## src/rtl/mult_shift_add_if.sv

```systemverilog
// Operand/result bundle for the sequential shift-and-add multiplier.
// The master drives start and the operands. The slave returns the product and status.
interface mult_shift_add_if #(
  parameter int unsigned N = 4
);
  logic           start;
  logic [N-1:0]   a;
  logic [N-1:0]   b;
  logic [2*N-1:0] product;
  logic           busy;
  logic           done;

  modport master (output start, a, b, input product, busy, done);
  modport slave  (input start, a, b, output product, busy, done);
endinterface

```

## src/rtl/mult_shift_add.sv

```systemverilog
// Unsigned N x N sequential multiplier: one shared ripple adder and one add+shift per cycle.
// Registered 2N-bit product with a one-cycle done pulse.

// Plain ripple-carry adder; carry-out is not needed because callers widen operands by one bit.
module suma #(
  parameter int unsigned W = 4
) (
  input  logic [W-1:0] x,
  input  logic [W-1:0] y,
  output logic [W-1:0] s
);
  logic [W-1:0] c;

  assign c[0] = 1'b0;

  for (genvar i = 0; i < W; i++) begin : g_bit
    assign s[i] = x[i] ^ y[i] ^ c[i];
    if (i < W - 1) begin : g_carry
      assign c[i+1] = (x[i] & y[i]) | (c[i] & (x[i] ^ y[i]));
    end
  end
endmodule

module mult_shift_add #(
  parameter int unsigned N = 4
) (
  input  logic            clk,
  input  logic            rst,
  mult_shift_add_if.slave bus
);
  localparam int unsigned CW = $clog2(N + 1);

  typedef enum logic [1:0] {IDLE, RUN, DONE} state_t;

  state_t        state;
  logic [N-1:0]  mcand;
  logic [N-1:0]  acc_hi;
  logic [N-1:0]  acc_lo;
  logic [CW-1:0] count;

  logic [N:0]    add_op;
  logic [N:0]    sum_full;
  logic          c;
  logic [N-1:0]  sum;

  // The adder is one bit wider than the operands, so the carry lands in the top bit and is never lost.
  assign add_op = acc_lo[0] ? {1'b0, mcand} : '0;

  suma #(.W(N + 1)) u_suma (
    .x ({1'b0, acc_hi}),
    .y (add_op),
    .s (sum_full)
  );

  assign c   = sum_full[N];
  assign sum = sum_full[N-1:0];

  always_ff @(posedge clk or posedge rst) begin
    if (rst) begin
      state       <= IDLE;
      mcand       <= '0;
      acc_hi      <= '0;
      acc_lo      <= '0;
      count       <= '0;
      bus.product <= '0;
      bus.busy    <= 1'b0;
      bus.done    <= 1'b0;
    end else begin
      case (state)
        IDLE: begin
          bus.done <= 1'b0;
          bus.busy <= 1'b0;
          if (bus.start) begin
            mcand    <= bus.a;
            acc_hi   <= '0;
            acc_lo   <= bus.b;
            count    <= CW'(N);
            bus.busy <= 1'b1;
            state    <= RUN;
          end
        end

        RUN: begin
          acc_hi <= {c, sum[N-1:1]};
          acc_lo <= {sum[0], acc_lo[N-1:1]};
          count  <= count - CW'(1);
          // Last iteration: publish the shifted accumulator directly so it is visible during DONE.
          if (count == CW'(1)) begin
            bus.product <= {c, sum, acc_lo[N-1:1]};
            bus.busy    <= 1'b0;
            bus.done    <= 1'b1;
            state       <= DONE;
          end
        end

        DONE: begin
          bus.done <= 1'b0;
          bus.busy <= 1'b0;
          state    <= IDLE;
        end

        default: begin
          bus.done <= 1'b0;
          bus.busy <= 1'b0;
          state    <= IDLE;
        end
      endcase
    end
  end
endmodule

```

## src/flat_wrapper.sv

```systemverilog
// flat-port wrapper written by rule: the top's interface ports become plain ports
module mult_shift_add_flat 
#(
  parameter int unsigned N = 4
)
  (clk, rst, bus_start, bus_a, bus_b, bus_product, bus_busy, bus_done);
  mult_shift_add_if #(.N(N)) bus_i ();
  input  logic clk;
  input  logic rst;
  input wire logic [$bits(bus_i.start)-1:0] bus_start;
  input wire logic [$bits(bus_i.a)-1:0] bus_a;
  input wire logic [$bits(bus_i.b)-1:0] bus_b;
  output wire logic [$bits(bus_i.product)-1:0] bus_product;
  output wire logic [$bits(bus_i.busy)-1:0] bus_busy;
  output wire logic [$bits(bus_i.done)-1:0] bus_done;
  assign bus_i.start = bus_start;
  assign bus_i.a = bus_a;
  assign bus_i.b = bus_b;
  assign bus_product = bus_i.product;
  assign bus_busy = bus_i.busy;
  assign bus_done = bus_i.done;
  mult_shift_add #(.N(N)) u_core (.clk(clk), .rst(rst), .bus(bus_i));
endmodule
```

## config.mk

```make
export PLATFORM = asap7
export DESIGN_NAME = mult_shift_add_flat
export DESIGN_NICKNAME = d
export VERILOG_FILES = /design/src/rtl/mult_shift_add_if.sv /design/src/rtl/mult_shift_add.sv /design/src/flat_wrapper.sv
export SDC_FILE = /design/constraint.sdc
export NUM_CORES = 1
export LEC_CHECK = 0
export BUFFER_PORTS_ARGS = -buffer_cell BUFx2_ASAP7_75t_R
export CORE_ASPECT_RATIO = 0.7
export CORE_UTILIZATION = 35
export CORNER = WC
export DETAILED_ROUTE_END_ITERATION = 8
export PLACE_DENSITY_LB_ADDON = 0.3
export SLEW_MARGIN = 20
export SYNTH_ARGS = -nofsm -noshare
export SYNTH_HDL_FRONTEND = slang
export SYNTH_SLANG_ARGS = --single-unit
```

## constraint.sdc

```tcl
# times in ps, capacitances in fF
create_clock -name clk -period 530 [get_ports clk]
set_input_delay 26.5 -clock clk [delete_from_list [all_inputs] [get_ports clk]]
set_output_delay 26.5 -clock clk [all_outputs]
set_load 0.5 [all_outputs]
```

==> results.toml, run 1 <==
[job]
maxCapViolations = 0

[placed_design]
placed_cell_area_um2 = 22.7
gp_congestion = 0.495
port_buffers = 20
dp_hpwl_um = 245

[logic_synthesis]
synth_xor_area_share_pct = 0
synth_cells = 129
synth_seq_area_share_pct = 52.9
synth_area_um2 = 19.4
ys.warnings.count = 1
synthAdderAreaFrac_pct = 3.16
synth_cell_types = 26
ys_ff_latch = 27
yosysTopAreaCell = "DFFASRHQNx1"
yosysTopAreaCellShare_pct = 52.9
synth-simple-area-share_pct = 14.8
ys_top_cells_by_area = "DFFASRHQNx1, OA21x2, INVx1"
synth_comb_area_leader = "compound AO/OA/AOI/OAI gates"
synth-compound-area-share_pct = 19.1
avgSynthCellArea_um2 = 0.150

[worst_setup_path]
reg2reg_from = "u_core.acc_lo[0]"
cp-start-kind = "flip-flop"
crit_top_cell = "FAx1"
cp-end-kind = "flip-flop"
cp.required_ps = 582
arrival_ps = 541
cpMaxStageDelayCell = "DFFASRHQNx1"
crit_chain = "OR3x1 -> INVx1 -> FAx1 -> INVx1 -> FAx1 -> FAx1 -> OR2x2 -> OA21x2"
slowest_delay_ps = 138
worstPathMaxFanout = 6
startpoint = "u_core.acc_lo[0]"
crit_type = "flip-flop to flip-flop"

[drt]
viasPerCell = 5.39
dr_wl_m3_um = 140
remaining_drc_errors = 0
drt-total-wl_um = 317
wl_m2_um = 138
ant_nets = 0
firstDrtPassIters = 2
wl_per_cell_um = 1.38
drtIter0Drc = 27
via_count = 1240
wl_m4_um = 29

[power]
vdd_drop_max_v = 0.00314
power_mw = 0.222
powerDensity_nw_per_um2 = 9300
power.leakage_nw = 203

[final_layout]
mostFrequentLayoutCells = "BUFx2, DFFASRHQNx1, TIEHIx1, INVx1, OA21x2"
fin_nets = 201
finalInstanceArea_um2 = 23.9
layout_commonest_cell = "BUFx2"
utilization_pct = 45.5
layout-drive-gt1-share_pct = 34.9
antennaDiodeCount = 0
area_growth_pct = 23.5

[timing]
tns_ps = 0
rsz0062_at_grt = "false"
max_slew_margin_pct = 44.2
min_period_over_period_pct = 92.1
tightest_slew_ps = 179
setup_viol = 0
hold_ws_ps = 3.07
hold_viol = 0
slew_viol_final = 0
fmax_mhz = 2050
fin_worst_skew_ps = 8.51
layout_min_cycle_time_ps = 488

[floorplanning]
die_w_um = 10.9
std_cell_rows = 22
core_area_um2 = 52.6
die_h_um = 8.22
initial_utilization_pct = 36.8
ios = 21
dieArea_um2 = 89.5

[clock_tree]
cts_sinks = 27
cts_tree = "done"
clk_latency_ps = 76
clock_path_buffers = 2
cts_setup_buffers = 0
cts_resized = 0
clk_pin_slew_worst_paths_ps = 69
cts-root-buf = "BUFx2"
cts_buffers = 3
cts_max_level = 1

[global_routing]
grt.total_usage_pct = 4.74
grt_max_degree = 28
grt_pass1_vias = 1217
grt_pass1_wl_um = 555
grt_overflow = 0

[status]
status = "finished, final reports clean"

[hold_path]
hp-class = "primary input to asynchronous set/reset pin"
## cells by family after synthesis
| logic type | Yosys count |
|---|---|
| AOI/OAI and AO/OA | 34 |
| adders and majority gates | 3 |
| DFF | 27 |
| buffers and inverters | 32 |
| other | 1 |
| and+or+nand+nor | 32 |
## path summary, 6_finish.rpt
check / endpoint / cells after the start / slack (ps)
setup / recovery: u_core.bus.product[6] / 8 / 42
hold / removal: u_core.bus.product[5] / 3 / 3
setup reg to reg: u_core.bus.product[6] / 8 / 42
hold reg to reg: u_core.acc_hi[1] / 1 / 83
max in group asynchronous: u_core.mcand[0] / 3 / 476
min in group clk: u_core.acc_hi[1] / 4 / 16
## routing by layer
layer | track usage [%] | vias up | share of wire (%)
M1 | - | 493 | -
M2 | 11.9 | 677 | 44
M3 | 8.25 | 61 | 44
M4 | 2.34 | 9 | 9.1
M5 | 0.815 | 0 | 2.5
M6 | 0 | 0 | 0
M7 | 0 | - | 0
## worst max-delay path: cells and delay by family (launching register included)
family	cells	cell delay, ps
simple gates	2	108
flops	1	138
fa+ha+maj	3	143
buf+inv	2	48
compound gates	1	30
## sequential cells by signal, indices dropped and copies added, names as in the netlist
register            cells
u_core.bus.done         1
u_core.count            3
u_core.mcand            4
u_core.acc_lo           4
u_core.state            2
u_core.acc_hi           4
u_core.bus.busy         1
u_core.bus.product      8
## Yosys cell counts
cell type and instances:
OA211x2 1, OAI21x1 2, OR3x1 2, NOR2x1 5, AND2x2 5, OA21x2 15, AO22x1 3, OAI22x1 2
BUFx12f 1, AO32x1 4, TIEHIx1 1, DFFASRHQNx1 27, NAND2x1 12, OR5x2 1, AO21x2 1, AOI21x1 1
INVx2 1, OR2x2 3, BUFx6f 1, AND3x1 3, INVx5 1, AND5x1 1, BUFx2 4, AO21x1 5
FAx1 3, INVx1 24
## cell type report
cell class                 instances  area [µm²]
multi-input combinational         69        7.17
timing repair buffer              33        2.41
clock buffer                       4       0.423
sequential                        27        10.2
tap                               44        1.28
tie                               27        1.18
fill                             276        28.7
inverter                          26        1.21
## report_power, final
part	internal, mW	leakage [nW]	total, mW	switching (mW)
Clock	0.0108	7.07	0.0244	0.0136
Sequential	0.0783	64.2	0.0950	0.0166
Combinational	0.0544	132	0.103	0.0484
## what timing repair did
action | CTS | global route
hold buffers | 11 | 0
hold endpoints to repair | 8 | 0
setup endpoints to repair | 0 | 0
## stage by stage
stage / cells / setup slack [ps]
6_report: 230 / 41.6
5_1_grt: 230 / 19.5
4_1_cts: 230 / 37.5
3_5_place_dp: 215 / 46.8
3_3_place_gp: 215 / 60.5
2_1_floorplan: 155 / 70.1
(Power assumes the default switching activity.)
==> run 2: changes to the inputs <==
Settings changed: CORE_MARGIN set to 1.2.
==> run 2 against run 1 <==
  * Sequential power about the same
  * Sequential share of layout area up 0.10 points
  * Cell count is 0.43% higher
  * First-iteration DRC count increased by 59%
  * Global-route usage shrank 0.61 points
  * Combinational power hardly changed
  * Cell area decreased by 0.24%
  * Largest power group unchanged
==> results.toml, run 2 (synthesized netlist as in run 1, its figures left out) <==
[status]
status = "finished, final reports clean"

[final_layout]
largest_register_ffs = 8
area_growth_pct = 23.2
fin_nets = 202
layout_commonest_cell = "BUFx2"
layout-drive-gt1-share_pct = 35.3
top_register = "u_core.bus.product"
finalInstanceArea_um2 = 23.9
antennaDiodeCount = 0
mostFrequentLayoutCells = "BUFx2, DFFASRHQNx1, TIEHIx1, INVx1, OA21x2"

[global_routing]
grt_max_degree = 15
grt.total_usage_pct = 4.13
grt_pass1_vias = 1150
grt_overflow = 0
grt_pass1_wl_um = 526

[worst_setup_path]
arrival_ps = 538
cp.required_ps = 581
crit_type = "flip-flop to flip-flop"
cp-end-kind = "flip-flop"
worstPathMaxFanout = 6
reg2reg_from = "u_core.acc_lo[0]"
startpoint = "u_core.acc_lo[0]"
rrSetupSlack_ps = 42
cp-start-kind = "flip-flop"

[job]
maxCapViolations = 0

[drt]
ant_nets = 0
firstDrtPassIters = 2
remaining_drc_errors = 0
via_count = 1253
drtIter0Drc = 43
viasPerCell = 5.42
wl_per_cell_um = 1.36
drt-total-wl_um = 315

[power]
powerDensity_nw_per_um2 = 9100
p_seq_share_pct = 43.8
switching_power_mw = 0.0780
p_comb_share_pct = 47.5
power.leakage_nw = 201
power_frac_clock_pct = 8.7
vdd_drop_max_v = 0.00304
internal-power_mw = 0.139
p_sw_share_pct = 35.9

[clock_tree]
clk_pin_slew_worst_paths_ps = 66
cts_setup_buffers = 0
cts_tree = "done"
cts_buffers = 3
cts_sinks = 27
clock_path_buffers = 2
cts_resized = 0
postCtsHoldBufs = 12
cts_max_level = 1
clk_latency_ps = 74
cts-root-buf = "BUFx2"

[timing]
hold_viol = 0
tightest_slew_ps = 178
slew_viol_final = 0
min_period_over_period_pct = 92.0
layout_min_cycle_time_ps = 488
tns_ps = 0
fin_worst_skew_ps = 8.58
fmax_mhz = 2050
rsz0062_at_grt = "false"
setup_viol = 0
max_slew_margin_pct = 44.5

[floorplanning]
dieArea_um2 = 97.3
initial_utilization_pct = 37.0
die_w_um = 11.3
core_area_um2 = 52.3
die_h_um = 8.62
std_cell_rows = 22
ios = 21

[placed_design]
port_buffers = 20
dp_hpwl_um = 248
gp_congestion = 0.497
placed_cell_area_um2 = 22.7

[hold_path]
hp-class = "primary input to asynchronous set/reset pin"
run 2: worst paths after layout:
| kind | endpoint | depth (start not counted) |
|---|---|---|
| min in group clk | u_core.acc_hi[1] | 4 |
| worst min-delay path | u_core.bus.product[7] | 3 |
| max in group asynchronous | u_core.mcand[2] | 4 |
| worst min register to register | u_core.acc_hi[1] | 1 |
| worst max register to register | u_core.bus.product[6] | 8 |
| worst max-delay path | u_core.bus.product[6] | 8 |
run 2: metrics by stage:
| step | power [mW] | cells | worst slack, ps | utilization (%) | hold slack (ps) |
|---|---|---|---|---|---|
| floorplan | 0.183 | 155 | 70.1 | - | 41.3 |
| global placement | 0.198 | 215 | 59.7 | 43.4 | 66.9 |
| detailed placement | 0.199 | 215 | 50.1 | 43.4 | 67.0 |
| CTS | 0.219 | 231 | 40.9 | 45.6 | 11.5 |
| global route | 0.228 | 231 | 19.0 | 45.6 | 11.6 |
| finish | 0.217 | 231 | 42.5 | 45.6 | 8.75 |
run 2: critical path, stage by stage (launching register included):
cell and delay, ps:
DFFASRHQNx1 136, OR3x1 61, INVx1 22, FAx1 26
INVx1 26, FAx1 39, FAx1 78, OR2x2 47
OA21x2 30
run 2: layout make-up:
cell class / instances / area (µm²)
clock buffer: 4 / 0.292
tie: 27 / 1.18
tap: 44 / 1.28
timing repair buffer: 34 / 2.48
fill: 277 / 28.4
inverter: 26 / 1.21
multi-input combinational: 69 / 7.17
sequential: 27 / 10.2
run 2: routing by layer:
layer,share of wire [%],wire length [µm],track usage (%),up-vias
M7,0,0,0,-
M6,0,0,0,0
M2,44,140,10.5,681
M5,3.2,10,1.11,0
M4,11,36,2.18,11
M3,41,128,6.74,66
M1,-,-,-,495
run 2: power by group through the flow:
stage / logic, mW / registers (mW) / clock network, mW
after global routing: 0.110 / 0.0968 / 0.0208
after floorplan: 0.0887 / 0.0942 / 0
after detailed placement: 0.102 / 0.0968 / 0
final: 0.103 / 0.0951 / 0.0190
after CTS: 0.104 / 0.0953 / 0.0194
after global placement: 0.101 / 0.0965 / 0
==> run 3: changes to the inputs <==
Settings changed: RECOVER_POWER set to 100.
==> run 3 against run 2 <==
  * Combinational power about the same
  * Non-clock buffer count unchanged
  * Core utilization shrank 0.11 points
  * Power decreased by 0.13%
  * Clock power is essentially flat
  * Register-to-register slack hardly changed
  * Maximum frequency barely moved
  * Via count rose by 0.40%
  * Critical endpoint unchanged
  * Largest power group unchanged
==> results.toml, run 3 (synthesized netlist as in run 1, its figures left out) <==
[status]
status = "finished, final reports clean"

[timing]
fin_worst_skew_ps = 8.62
tightest_slew_ps = 178
hold_viol = 0
layout_min_cycle_time_ps = 488
setup_viol = 0
max_slew_margin_pct = 44.4
slew_viol_final = 0
tns_ps = 0
min_period_over_period_pct = 92.1
fmax_mhz = 2050
rsz0062_at_grt = "false"

[clock_tree]
cts-root-buf = "BUFx2"
cts_buffers = 3
clk_pin_slew_worst_paths_ps = 66
cts_max_level = 1
clk_latency_ps = 74
cts_sinks = 27
cts_tree = "done"
clock_path_buffers = 2
cts_setup_buffers = 0

[final_layout]
utilization_pct = 45.5
layout_commonest_cell = "BUFx2"
mostFrequentLayoutCells = "BUFx2, DFFASRHQNx1, TIEHIx1, INVx1, OA21x2"
fin_nets = 202
largest_register_ffs = 8
layout-drive-gt1-share_pct = 34.8
antennaDiodeCount = 0
area_growth_pct = 22.9
top_register = "u_core.bus.product"

[worst_setup_path]
cp-end-kind = "flip-flop"
rrSetupSlack_ps = 42
worstPathMaxFanout = 6
cp.required_ps = 580
reg2reg_from = "u_core.acc_lo[0]"
cp-start-kind = "flip-flop"
crit_type = "flip-flop to flip-flop"
ff2ff_path_depth = 8
rr_endpoint = "u_core.bus.product[6]"
arrival_ps = 538

[global_routing]
grt_pass1_vias = 1150
grt_max_degree = 15
grt_pass1_wl_um = 526
grt.total_usage_pct = 4.13
grt_overflow = 0

[drt]
drt-total-wl_um = 316
ant_nets = 0
remaining_drc_errors = 0
wl_per_cell_um = 1.37
drtIter0Drc = 43
firstDrtPassIters = 2
via_count = 1258
viasPerCell = 5.45

[floorplanning]
die_w_um = 11.3
ios = 21
dieArea_um2 = 97.3
std_cell_rows = 22
die_h_um = 8.62
initial_utilization_pct = 37.0
core_area_um2 = 52.3

[power]
power.leakage_nw = 198
powerDensity_nw_per_um2 = 9110
power_mw = 0.217
vdd_drop_max_v = 0.00302

[hold_path]
hp-class = "primary input to asynchronous set/reset pin"

[placed_design]
port_buffers = 20
dp_hpwl_um = 248
gp_congestion = 0.497

[job]
maxCapViolations = 0
-- run 3: area by class of cell --
class,instances,area [µm²]
inverter,26,1.15
sequential,27,10.2
tie,27,1.18
multi-input combinational,69,7.17
fill,278,28.5
tap,44,1.28
clock buffer,4,0.292
timing repair buffer,34,2.48
-- run 3: where the power goes --
| part | switching (mW) | internal (mW) |
|---|---|---|
| Sequential | 0.0167 | 0.0783 |
| Combinational | 0.0481 | 0.0545 |
| Clock | 0.0130 | 0.00601 |
-- run 3: critical path, cell delays in order (launching register included) --
cell and delay (ps):
DFFASRHQNx1 136, OR3x1 61, INVx1 22, FAx1 26, INVx1 26, FAx1 39, FAx1 78, OR2x2 47
OA21x2 30
-- run 3: stage by stage --
stage | setup slack (ps) | area (µm²) | hold WS [ps] | std cells
3_3_place_gp | 59.7 | 22.7 | 66.9 | 215
3_5_place_dp | 50.1 | 22.7 | 67.0 | 215
5_1_grt | 18.5 | 23.8 | 11.6 | 231
2_1_floorplan | 70.1 | 20.5 | 41.3 | 155
4_1_cts | 40.9 | 23.9 | 11.5 | 231
6_report | 42.1 | 23.8 | 8.82 | 231
-- run 3: timing repair --
action / 4_1_cts / 5_1_grt
gates resized for setup: 0 / 0
setup endpoints to repair: 0 / 0
endpoints found under the hold margin: 21 / 0
hold buffers: 12 / 0
-- run 3: layer usage --
| layer | global-route usage, % | wire length (µm) |
|---|---|---|
| M7 | 0 | 0 |
| M6 | 0 | 0 |
| M5 | 1.11 | 10 |
| M4 | 2.18 | 35 |
| M3 | 6.74 | 128 |
| M2 | 10.5 | 141 |
-- run 3: worst max path at each step --
stage	start	endpoint	slack, ps	cells after the start
2_1_floorplan	u_core.acc_lo[0]	u_core.bus.product[6]	70	8
3_3_place_gp	u_core.acc_lo[0]	u_core.bus.product[6]	60	8
3_5_place_dp	u_core.acc_lo[0]	u_core.bus.product[6]	50	8
4_1_cts	u_core.acc_lo[0]	u_core.bus.product[6]	41	8
5_1_grt	u_core.acc_lo[0]	u_core.bus.product[6]	19	8
6_report	u_core.acc_lo[0]	u_core.bus.product[6]	42	8
